===== src/rtl/fclk_align_ctrl.sv =====
// fclk_align_ctrl: bitslip alignment controller for the ADC frame-clock deserializer.
//
// Ports (all in the divclk domain):
//    divclk       deserializer divided clock
//    rst_n        asynchronous active-low reset
//    start        single-cycle request to begin or restart alignment
//    fclk_deser   deserialized 8-bit frame-clock word
//    bitslip      one-cycle bitslip pulse to both deserializer halves
//    busy         high while checking, slipping or settling
//    locked       high while the frame word is held in alignment
//    fail         high when alignment gave up after MAX_SLIPS slips
//    slip_count   bitslips issued in the current attempt
//    relock_count saturating count of lock losses
//
// Optional macro FCLK_ALIGN_STATS_EN: implements relock_count plus an internal
// saturating total-bitslip counter (slip_total) for on-chip debug probing.
// Without it relock_count reads 8'h00.
module fclk_align_ctrl #(
   parameter logic [7:0] PATTERN       = 8'hF0,
   parameter int         SETTLE_CYCLES = 4,
   parameter int         MAX_SLIPS     = 8,
   parameter int         LOCK_COUNT    = 16,
   parameter int         LOSS_COUNT    = 4
) (
   input  logic       divclk,
   input  logic       rst_n,
   input  logic       start,
   input  logic [7:0] fclk_deser,
   output logic       bitslip,
   output logic       busy,
   output logic       locked,
   output logic       fail,
   output logic [3:0] slip_count,
   output logic [7:0] relock_count
);
   typedef enum logic [2:0] {IDLE, CHECK, SLIP, SETTLE, LOCKED, FAIL} state_t;
   state_t     state;
   logic [7:0] match_cnt;
   logic [3:0] miss_cnt;
   logic [3:0] settle_cnt;
   logic       match;
   logic       loss_evt;
   logic       restart;
   assign match    = fclk_deser == PATTERN;
   // an explicit start wins over a coincident loss of lock
   assign loss_evt = state == LOCKED && !start && !match && miss_cnt == 4'(LOSS_COUNT - 1);
   assign restart  = loss_evt || (start && (state == IDLE || state == LOCKED || state == FAIL));
   always_ff @(posedge divclk or negedge rst_n) begin
      if (!rst_n) begin
         state      <= IDLE;
         bitslip    <= 1'b0;
         busy       <= 1'b0;
         locked     <= 1'b0;
         fail       <= 1'b0;
         slip_count <= 4'd0;
         match_cnt  <= 8'd0;
         miss_cnt   <= 4'd0;
         settle_cnt <= 4'd0;
      end else begin
         bitslip <= 1'b0;
         if (restart) begin
            state      <= CHECK;
            busy       <= 1'b1;
            locked     <= 1'b0;
            fail       <= 1'b0;
            slip_count <= 4'd0;
            match_cnt  <= 8'd0;
            miss_cnt   <= 4'd0;
         end else begin
            case (state)
               CHECK:
                  if (match) begin
                     match_cnt <= match_cnt + 8'd1;
                     if (match_cnt == 8'(LOCK_COUNT - 1)) begin
                        state    <= LOCKED;
                        busy     <= 1'b0;
                        locked   <= 1'b1;
                        miss_cnt <= 4'd0;
                     end
                  end else if (slip_count == 4'(MAX_SLIPS)) begin
                     state <= FAIL;
                     busy  <= 1'b0;
                     fail  <= 1'b1;
                  end else begin
                     // bitslip is registered, so it is high exactly while in SLIP
                     state     <= SLIP;
                     bitslip   <= 1'b1;
                     match_cnt <= 8'd0;
                  end
               SLIP: begin
                  state      <= SETTLE;
                  slip_count <= slip_count + 4'd1;
                  settle_cnt <= 4'd0;
               end
               SETTLE:
                  if (settle_cnt == 4'(SETTLE_CYCLES - 1)) begin
                     state     <= CHECK;
                     match_cnt <= 8'd0;
                  end else begin
                     settle_cnt <= settle_cnt + 4'd1;
                  end
               LOCKED:
                  miss_cnt <= match ? 4'd0 : miss_cnt + 4'd1;
               default: ;
            endcase
         end
      end
   end
`ifdef FCLK_ALIGN_STATS_EN
   logic [7:0] relock_q;
   logic [7:0] slip_total;
   always_ff @(posedge divclk or negedge rst_n) begin
      if (!rst_n) begin
         relock_q   <= 8'd0;
         slip_total <= 8'd0;
      end else begin
         if (loss_evt && relock_q != 8'hFF)
            relock_q <= relock_q + 8'd1;
         if (state == SLIP && slip_total != 8'hFF)
            slip_total <= slip_total + 8'd1;
      end
   end
   assign relock_count = relock_q;
`else
   assign relock_count = 8'h00;
`endif
endmodule


===== config.mk =====
export PLATFORM = asap7
export DESIGN_NAME = fclk_align_ctrl
export DESIGN_NICKNAME = d
export VERILOG_FILES = /design/src/rtl/fclk_align_ctrl.sv
export SDC_FILE = /design/constraint.sdc
export NUM_CORES = 1
export LEC_CHECK = 0
export BUFFER_PORTS_ARGS = -buffer_cell BUFx2_ASAP7_75t_R
export CAP_MARGIN = 15
export CORE_ASPECT_RATIO = 0.8
export CORE_MARGIN = 3
export CORE_UTILIZATION = 51
export CORNER = BC
export DETAILED_ROUTE_END_ITERATION = 8
export PLACE_DENSITY_LB_ADDON = 0.1
export SYNTH_ARGS = -nofsm -noshare
export SYNTH_HDL_FRONTEND = slang
export SYNTH_SLANG_ARGS = --single-unit

===== constraint.sdc =====
# times in ps, capacitances in fF
create_clock -name divclk -period 450 [get_ports divclk]
set_clock_uncertainty 20 [all_clocks]
set_input_delay 22.5 -clock divclk [delete_from_list [all_inputs] [get_ports divclk]]
set_output_delay 22.5 -clock divclk [all_outputs]
set_load 1 [all_outputs]

Word level (Yosys, flattened, before mapping):

Index checks and enable logic that the tools add are counted.

* memory bits (writable): 0
* register bits after elaboration: 27
* word-level logic and storage cells: 96
* input port bits: 11
* memories kept: 0
* ROM bits: 0
* output and inout port bits: 16
* bits in latches: 0

* divide/modulo/power cells: 0
* bitwise gates (word level): 1
* $lt $le $gt $ge: 0
* $add $sub $neg: 4
* reductions and logical operators: 27
* shift operators: 0
* multipliers: 0
* mux-type cells: 37
* equality and inequality tests: 18

Operator list (number)
* $mux 8: 4
* $mux 4: 7
* $reduce_and 3->1: 7
* $mux 1: 17
* $pmux 4 s2: 2
* $pmux 8 s2: 1
* $mux 3: 5
* $add 4x1->4 const B: 3
* $reduce_bool 2->1: 6
* $ne 3x3->1 const B: 3
* $pmux 3 s3: 1
* $reduce_bool 3->1: 3
* $add 8x1->8 const B: 1
* $eq 4x2->1 const B: 2
* $eq 8x4->1 const B: 1
* $eq 8x8->1 const B: 1
* $ne 4x4->1 const B: 2
* $eq 3x2->1 const B: 2
* $eq 3x3->1 const B: 2
* $eq 4x4->1 const B: 1
* $logic_and 1x1->1: 4
* $reduce_bool 4->1: 1
* $eq 3x1->1 const B: 1
* $logic_not 3->1: 1
* 6 further kinds: 9

Longest topological paths before layout:

Gate-level depths: netlist (run 1).

* word-level depth: 7
* gate-level depth with buffers: 7

Worst setup path after synthesis (run 1):

No wires, ideal clock.

* path kind: reg2reg
* start: register miss_cnt[1]
* end: register match_cnt[7]
* arrival time: 174.2 ps
* path buffers: 0
* clock period less this slack: 209.1 ps
* setup slack: 240.9 ps
* stages on the path, launching flop included: 6
* setup time: 14.8 ps
* required time: 415.2 ps
* cells stage by stage: DFFASRHQNx1 > NOR2x1 > AND4x2 > AND3x1 > OA31x2 > AO32x2

* longest elaborated chain between the ends: 5

Ends and longest elaborated chain
* start: declaration: RTL line 39 `logic [3:0] miss_cnt;`
* start signal: assignment: RTL line 103 `miss_cnt <= match ? 4'd0 : miss_cnt + 4'd1;`
* $eq 4x2->1 (*): RTL line 46 `assign loss_evt = state == LOCKED && !start && !match && miss_cnt == 4'(LOSS_COUNT - 1);`
* $logic_and 1x1->1 (*): RTL line 46
* $logic_or 1x1->1 (*): RTL line 47 `assign restart = loss_evt || (start && (state == IDLE || state == LOCKED || state == FAIL));`
* $ne 4x4->1 (no source line), or another cell as far along
* $reduce_and 3->1 (no source line)
* end signal: assignment: RTL line 73 `match_cnt <= match_cnt + 8'd1;`
* end: declaration: RTL line 38 `logic [7:0] match_cnt;`

Mark *: on every way between the ends. The rest lies on a longest branch, timed or not.
A chain may end at the register's enable or synchronous reset.

Final worst setup path (run 1):

* start: register state[2]
* end: register match_cnt[7]

* longest elaborated chain between the ends: 7

Ends and longest elaborated chain
* start: declaration: RTL line 37 `state_t state;`
* start signal: assignment: RTL line 50 `state <= IDLE;`
* start signal: assignment: RTL line 62 `state <= CHECK;`
* start signal: assignment: RTL line 75 `state <= LOCKED;`
* $eq 3x3->1 or $logic_not 3->1 (tied branches): RTL line 46, 47
* $logic_and 1x1->1 or $logic_or 1x1->1 (tied branches) (2 in a row): RTL line 46, 47
* $logic_and 1x1->1, on equally long branches: RTL line 46, 47
* $logic_or 1x1->1: RTL line 47
* $ne 4x4->1 (no source line), or another cell as far along
* $reduce_and 3->1 (no source line)

Parallel ways exist; a longest one is shown, timed or not.

==> results of run 1 <==
layer usage:
metal | up-vias | wire length, um
M4 | 10 | 100
M5 | 0 | 5
M2 | 1030 | 211
M3 | 148 | 215
M1 | 750 | -
M7 | - | 0
M6 | 0 | 0
logic make-up (layout without fill, tap and decap cells):
| logic type | count (synthesis) | in the layout | share of synthesized area |
|---|---|---|---|
| DFF | 27 | 27 | 0.387 |
| and+or+nand+nor | 71 | 71 | 0.256 |
| AOI/OAI and AO/OA | 56 | 56 | 0.250 |
| other | 2 | 35 | 0.00331 |
| xor gates and xnor gates | 2 | 2 | 0.0121 |
| buffers and inverters | 40 | 51 | 0.0926 |
per-stage QoR:
stage	setup WS (ps)	hold WS (ps)	utilization
final	215	4.33	0.627
after global routing	206	7.40	0.627
after CTS	215	7.05	0.627
after detailed placement	221	19.1	0.616
after global placement	224	19.5	0.616
after floorplan	241	-14.4	-
area by class of cell:
type	instances	area share
Sequential cell	27	0.344
Tie cell	35	0.0515
Timing Repair Buffer	21	0.0515
Inverter	26	0.0397
Clock buffer	4	0.00980
Multi-Input combinational cell	129	0.460
Tap cell	44	0.0431
what timing repair did:
item | 4_1_cts | 5_1_grt
hold endpoints to repair | 27 | 0
gates resized for setup | 0 | 0
hold buffers | 3 | 0
setup buffers | 0 | 0
layout by cell type (no fill, tap or decap), types with 8 or more instances in the layout:
master | Yosys | layout
BUFx2 | 9 | 25
AND2x2 | 9 | 9
NOR2x1 | 13 | 13
INVx1 | 23 | 23
AND3x1 | 10 | 10
AO21x1 | 17 | 17
DFFASRHQNx1 | 27 | 27
NAND2x1 | 8 | 8
TIELOx1 | 1 | 8
TIEHIx1 | 1 | 27
path summary, 6_finish.rpt:
kind / endpoint / from / slack [ps]
setup / recovery: match_cnt[7] / state[2] / 215
hold / removal: slip_count[3] / rst_n / 4
setup reg to reg: match_cnt[7] / state[2] / 215
hold reg to reg: miss_cnt[3] / miss_cnt[3] / 24
max in group asynchronous: match_cnt[1] / rst_n / 381
min in group divclk: locked / fclk_deser[1] / 9
worst reg2reg max path: cells and delay by family (launching register included):
kind / cells / stage delay (ps)
AOI/OAI and AO/OA: 2 / 48
buffers and inverters: 1 / 27
DFF: 1 / 70
and+or+nand+nor: 2 / 60
power by group through the flow:
stage / sequential, mW / combinational [mW] / clock (mW)
floorplan: 0.120 / 0.182 / 0
global placement: 0.132 / 0.188 / 0
detailed placement: 0.133 / 0.188 / 0
CTS: 0.131 / 0.190 / 0.0398
global route: 0.133 / 0.198 / 0.0421
finish: 0.131 / 0.190 / 0.0393
registers in the layout, summed over array words and instances, names as in the netlist:
register and cells:
match_cnt 8, miss_cnt 4, settle_cnt 4, slip_count 4, state 3, bitslip 1
busy 1, fail 1, locked 1
==> flow_metrics.py, run 1 <==
metrics = {
    "run_status": {
        "status": "completed",
    },
    "global_route": {
        "grt.total_usage": 0.0378,
        "m3_usage": 0.0617,
        "grt_use_m4": 0.0307,
        "m2_usage": 0.0878,
        "grt_overflow": 0,
        "grt_pass1_vias": 1742,
        "busiest_layer": "M2",
        "grt_pass1_wl_um": 864,
        "grt_max_degree": 28,
    },
    "setup_path": {
        "end_kind": "flop",
        "worstPathMaxFanout": 11,
        "worstSetupPathDepth": 5,
        "path_delay_family": "flip-flops",
        "critPathRequiredTime_ps": 457,
        "r2r_cells": 5,
        "slowest_delay_ps": 70,
        "crit_top_cell": "AND3x1",
        "worst-path-buf-inv": 1,
        "crit_type": "flop to flop",
        "worstPathArrival_ps": 243,
        "start_kind": "flop",
        "crit_chain": "INVx1 > AND3x1 > AND3x1 > OA31x2 > AO32x2",
        "slowest_stage": "DFFASRHQNx1",
    },
    "die": {
        "rows": 22,
        "die_h_um": 12.4,
        "start_util": 0.557,
        "die_area_um2": 175,
        "ios": 27,
        "core_area_um2": 47.5,
        "die_w_um": 14.1,
    },
    "layout": {
        "layout.area.seq_um2": 10.2,
        "area_delta_synth_final_pct": 12.4,
        "fillCellCount": 262,
        "final_cell_area_um2": 29.7,
        "diodes": 0,
        "fin_nets": 254,
        "multiInputGateArea_um2": 13.7,
        "drive_gt1_frac": 0.277,
        "layout.cells.non_filler": 286,
    },
    "job": {
        "max-cap-violations": 0,
    },
    "pwr": {
        "p_per_area_nw_per_um2": 12100,
        "power.share.switching": 0.436,
        "seqPwrFrac": 0.363,
        "leakage_nw": 14.4,
        "p_clk_frac": 0.109,
        "power_mw": 0.361,
        "comb_power_share": 0.528,
        "vdd_drop_max_mv": 2.76,
        "intPower_mw": 0.203,
        "power.switching_mw": 0.157,
    },
    "route": {
        "routedWlPerCell_um": 1.86,
        "drt-initial-drc-count": 53,
        "vias_per_cell": 6.78,
        "final_antenna_net_count": 0,
        "drt-total-wl_um": 533,
        "firstDrtPassIters": 4,
        "via_count": 1938,
        "drc": 0,
    },
    "sta": {
        "slew_violations": 0,
        "grt_setup_unrepaired": "no",
        "setup_viol": 0,
        "period_needed_ps": 235,
        "finalCritPeriodShare": 0.523,
        "clock.fmax_ghz": 4.25,
        "timing.slew.headroom": 0.722,
        "hold_viol": 0,
        "finalSetupTns_ps": 0,
        "worst_pin_slew_ps": 89.0,
    },
    "synth": {
        "yosysTopAreaCell": "DFFASRHQNx1",
        "synth.area.top_cells": "DFFASRHQNx1 39%, AO21x1 5.6%, NOR2x1 4.3%",
        "syn_inst": 198,
        "syn_area_um2": 26.5,
        "yosysMostFrequentCell": "DFFASRHQNx1",
        "seq_area_frac_synth": 0.387,
        "synth-main-ff-cell": "DFFASRHQNx1",
        "yosys-top-cells-count": "27 x DFFASRHQNx1, 23 x INVx1, 17 x AO21x1",
        "syn_avg_cell_area_um2": 0.134,
        "synth-async-reset-ratio": 1.00,
        "synthDistinctLibCells": 38,
        "ys_ff_latch": 27,
        "synth_top_area_frac": 0.387,
        "yosysWarnings": 1,
    },
    "cts": {
        "cts_inserted_buffers": 3,
        "cts_sinks": 27,
        "cts_buffer_depth": 2,
        "path_clk_slew_ps": 34,
        "clock-root-buffer": "BUFx2",
        "htreeDepth": 1,
        "clk_latency_ps": 39,
        "cts_tree": "done",
    },
    "place": {
        "gp_congestion": 0.548,
        "dpl-instance-area_um2": 29.2,
        "port_buffers": 18,
        "hpwl_um": 417,
        "placed_cells": 279,
    },
    "hold_path": {
        "hold_class": "input pin to async pin",
    },
}
Note: power is estimated with default switching activity, not from simulation.
==> run 2: changes to the inputs <==
- clock period: 450 -> 240 ps (I/O delays scaled with it)
==> flow_metrics.py, run 2 (synthesized netlist as in run 1, its figures left out) <==
metrics = {
    "run_status": {
        "status": "completed",
    },
    "layout": {
        "fin_nets": 260,
        "largest_reg_flops": 8,
        "layout.area.seq_um2": 10.2,
        "fillCellCount": 273,
        "area_delta_synth_final_pct": 14.2,
        "top_register": "match_cnt",
        "final_cell_mix": "28 x BUFx2, 27 x DFFASRHQNx1, 27 x TIEHIx1",
        "diodes": 0,
        "final_common_cell": "BUFx2",
        "multiInputGateArea_um2": 13.7,
        "drive_gt1_frac": 0.294,
        "final_util": 0.637,
    },
    "setup_path": {
        "end_kind": "flop",
        "worstPathMaxFanout": 8,
        "worstPathArrival_ps": 230,
        "r2r_setup_slack_ps": 16,
        "slowest_delay_ps": 68,
        "r2r_cells": 5,
        "slowest_stage": "DFFASRHQNx1",
        "critPathRequiredTime_ps": 246,
        "reg2reg_from": "state[1]",
        "crit_type": "flop to flop",
        "start_kind": "flop",
        "r2r-end": "match_cnt[5]",
        "crit_chain": "INVx2 > AND3x2 > AO21x1 > OR3x1 > AO32x2",
    },
    "die": {
        "die_area_um2": 175,
        "ios": 27,
        "die_h_um": 12.4,
        "core_area_um2": 47.5,
        "die_w_um": 14.1,
        "rows": 22,
        "start_util": 0.557,
    },
    "hold_path": {
        "whs_path_depth": 5,
        "hold_class": "input pin to flop",
        "worstHoldEndpoint": "slip_count[1]",
        "min_from": "start",
    },
    "route": {
        "drt-total-wl_um": 536,
        "drt-initial-drc-count": 34,
        "final_antenna_net_count": 0,
        "via_count": 1958,
        "vias_per_cell": 6.71,
        "routedWlPerCell_um": 1.84,
        "drc": 0,
        "firstDrtPassIters": 2,
    },
    "job": {
        "max-cap-violations": 0,
    },
    "pwr": {
        "power_mw": 0.683,
        "vdd_drop_max_mv": 5.90,
        "p_per_area_nw_per_um2": 22600,
        "leakage_nw": 14.8,
    },
    "place": {
        "gp_congestion": 0.555,
        "hpwl_um": 412,
        "port_buffers": 18,
    },
    "cts": {
        "clk_latency_ps": 41,
        "cts_buffer_depth": 2,
        "cts_inserted_buffers": 3,
        "cts-resized-gates": 0,
        "path_clk_slew_ps": 38,
        "clock-root-buffer": "BUFx2",
        "cts_tree": "done",
        "htreeDepth": 1,
        "cts_sinks": 27,
    },
    "global_route": {
        "grt_pass1_vias": 1677,
        "grt_pass1_wl_um": 858,
        "grt.total_usage": 0.0374,
        "grt_max_degree": 28,
        "grt_overflow": 0,
    },
    "sta": {
        "setup_viol": 0,
        "slew_violations": 0,
        "hold_viol": 0,
        "clock.fmax_ghz": 4.46,
        "grt_setup_unrepaired": "no",
        "worst_pin_slew_ps": 91.5,
        "finalSetupTns_ps": 0,
        "period_needed_ps": 224,
        "timing.slew.headroom": 0.714,
        "finalCritPeriodShare": 0.935,
    },
}
run 2: area by class of cell:
class,count,area share
Multi-Input combinational cell,129,0.453
Sequential cell,27,0.339
Timing Repair Buffer,27,0.0661
Tie cell,35,0.0507
Tap cell,44,0.0425
Inverter,26,0.0391
Clock buffer,3,0.00724
Clock inverter,1,0.00289
run 2: metrics by stage:
stage | worst slack, ps | area, um^2 | std cells | hold WS [ps]
after floorplan | 30.9 | 27.9 | 231 | -24.9
after global placement | 26.2 | 29.4 | 281 | 8.52
after detailed placement | 24.1 | 29.4 | 281 | 8.58
after CTS | 17.1 | 30.2 | 292 | 0.577
after global routing | 9.53 | 30.2 | 292 | 0.811
final | 15.6 | 30.2 | 292 | 0.770
run 2: critical path, delay by kind of cell, from the launching register on:
family                 cells  cell delay [ps]
buffers and inverters      1               21
AND/OR/NAND/NOR            2               53
flip-flops                 1               68
AO/OA/AOI/OAI              2               46
run 2: worst max path at each step:
stage / slack [ps] / to / start / cells past startpoint
floorplan: 31 / match_cnt[7] / miss_cnt[1] / 5
global placement: 26 / match_cnt[1] / state[0] / 5
detailed placement: 24 / match_cnt[7] / miss_cnt[1] / 5
CTS: 17 / match_cnt[5] / state[1] / 5
global route: 10 / match_cnt[5] / state[1] / 5
finish: 16 / match_cnt[5] / state[1] / 5
run 2: power breakdown:
| group | switching [mW] | total, mW | leakage [nW] | internal, mW |
|---|---|---|---|---|
| clock network | 0.0555 | 0.0757 | 0.196 | 0.0202 |
| registers | 0.0535 | 0.237 | 2.89 | 0.184 |
| logic | 0.191 | 0.370 | 11.7 | 0.180 |
run 2: per-layer routing:
layer	GRT usage	routed length [um]
M7	0	0
M4	0.0293	97
M6	0	0
M5	0.00421	3
M3	0.0578	212
M2	0.0932	222
run 2: what timing repair did:
action / CTS / global route
setup buffers: 0 / 0
endpoints found under the hold margin: 28 / 0
hold buffers: 7 / 0
==> run 3: changes to the inputs <==
- BUFFER_PORTS_ARGS: -buffer_cell BUFx2_ASAP7_75t_R -> not set
- DONT_BUFFER_PORTS: not set -> 1
==> flow_metrics.py, run 3 (synthesized netlist as in run 1, its figures left out) <==
metrics = {
    "run_status": {
        "status": "completed",
    },
    "die": {
        "core_area_um2": 47.5,
        "die_h_um": 12.4,
        "rows": 22,
        "die_area_um2": 175,
        "die_w_um": 14.1,
        "ios": 27,
        "start_util": 0.557,
    },
    "place": {
        "port_buffers": 0,
        "gp_congestion": 0.548,
        "hpwl_um": 421,
    },
    "sta": {
        "grt_setup_unrepaired": "no",
        "timing.slew.headroom": 0.730,
        "setup_viol": 0,
        "finalSetupTns_ps": 0,
        "clock.fmax_ghz": 4.50,
        "period_needed_ps": 222,
        "slew_violations": 0,
        "worst_pin_slew_ps": 86.3,
        "hold_viol": 0,
        "finalCritPeriodShare": 0.926,
    },
    "route": {
        "drc": 0,
        "routedWlPerCell_um": 1.95,
        "vias_per_cell": 7.14,
        "final_antenna_net_count": 0,
        "drt-initial-drc-count": 56,
        "firstDrtPassIters": 4,
        "via_count": 1984,
        "drt-total-wl_um": 541,
    },
    "setup_path": {
        "r2r_cells": 5,
        "critPathRequiredTime_ps": 246,
        "r2r_setup_slack_ps": 18,
        "worstPathMaxFanout": 8,
        "start_kind": "flop",
        "end_kind": "flop",
        "crit_type": "flop to flop",
        "worstPathArrival_ps": 228,
        "r2r-end": "match_cnt[7]",
        "reg2reg_from": "state[1]",
    },
    "cts": {
        "clk_latency_ps": 38,
        "cts_inserted_buffers": 3,
        "path_clk_slew_ps": 33,
        "cts-resized-gates": 0,
        "clock-root-buffer": "BUFx2",
        "cts_sinks": 27,
        "cts_tree": "done",
        "cts_buffer_depth": 2,
        "htreeDepth": 1,
    },
    "hold_path": {
        "whs_path_depth": 4,
        "hold_class": "input pin to flop",
        "min_from": "fclk_deser[3]",
        "worstHoldEndpoint": "match_cnt[5]",
    },
    "global_route": {
        "grt.total_usage": 0.0377,
        "grt_overflow": 0,
        "grt_max_degree": 28,
        "grt_pass1_vias": 1723,
        "grt_pass1_wl_um": 866,
    },
    "pwr": {
        "power_mw": 0.667,
        "power.switching_mw": 0.292,
        "p_clk_frac": 0.109,
        "seqPwrFrac": 0.354,
        "intPower_mw": 0.375,
        "vdd_drop_max_mv": 5.29,
        "leakage_nw": 14.2,
        "power.share.switching": 0.437,
        "p_per_area_nw_per_um2": 22800,
        "comb_power_share": 0.538,
    },
    "layout": {
        "final_cell_mix": "27 x DFFASRHQNx1, 27 x TIEHIx1, 23 x INVx1",
        "top_register": "match_cnt",
        "diodes": 0,
        "layout.area.seq_um2": 10.2,
        "largest_reg_flops": 8,
        "area_delta_synth_final_pct": 10.4,
        "multiInputGateArea_um2": 13.7,
        "fillCellCount": 250,
        "drive_gt1_frac": 0.252,
        "fin_nets": 246,
    },
    "job": {
        "max-cap-violations": 0,
    },
}
-- run 3: cell count changes in the layout (fill, tap and decap cells not counted), sizes merged --
cell | previous run | this run
BUF | 30 | 17
INV | 27 | 26
-- run 3: final cells by class --
| type | instances | share of cell area |
|---|---|---|
| tie cells | 35 | 0.0524 |
| clock buffers | 4 | 0.00999 |
| repair buffers | 13 | 0.0339 |
| inverters | 26 | 0.0404 |
| flip-flops and latches | 27 | 0.350 |
| multi-input cells | 129 | 0.469 |
| well taps | 44 | 0.0439 |
-- run 3: stage by stage --
step	setup WS, ps	cells	hold WS, ps	utilization	instance area (um^2)
final	17.8	278	3.41	0.615	29.2
after global routing	11.0	278	1.41	0.615	29.2
after CTS	19.9	278	1.61	0.615	29.2
after detailed placement	25.8	264	-23.8	0.594	28.2
after global placement	29.7	264	-23.9	0.594	28.2
after floorplan	30.9	231	-24.9	-	27.9
-- run 3: critical path, cell delays in order (launching register included) --
cell	delay, ps
DFFASRHQNx1	66
INVx2	21
AND3x2	32
AO21x1	24
OA31x2	25
AO32x2	21
-- run 3: per-layer routing --
layer	up-vias	wire length, um	track usage
M1	734	-	-
M2	1101	202	0.0853
M3	140	232	0.0660
M4	9	103	0.0298
M5	0	3	0.00350
M6	0	0	0
M7	-	0	0
-- run 3: power groups by stage --
stage / Combinational [mW] / Sequential, mW / Clock [mW]
after floorplan: 0.341 / 0.225 / 0
after global placement: 0.347 / 0.237 / 0
after detailed placement: 0.349 / 0.239 / 0
after CTS: 0.357 / 0.235 / 0.0745
after global routing: 0.374 / 0.239 / 0.0779
final: 0.358 / 0.236 / 0.0726
-- run 3: worst max-delay path by stage --
stage,cells past startpoint,start,to
4_1_cts,5,state[1],match_cnt[7]
5_1_grt,5,state[0],match_cnt[7]
6_report,5,state[1],match_cnt[7]
3_5_place_dp,5,state[0],match_cnt[7]
2_1_floorplan,5,miss_cnt[1],match_cnt[7]
3_3_place_gp,5,state[1],match_cnt[7]
-- run 3: timing repair --
item                                   CTS  global route
endpoints found under the hold margin   42             0
setup buffers                            0             0
hold buffers                            10             0
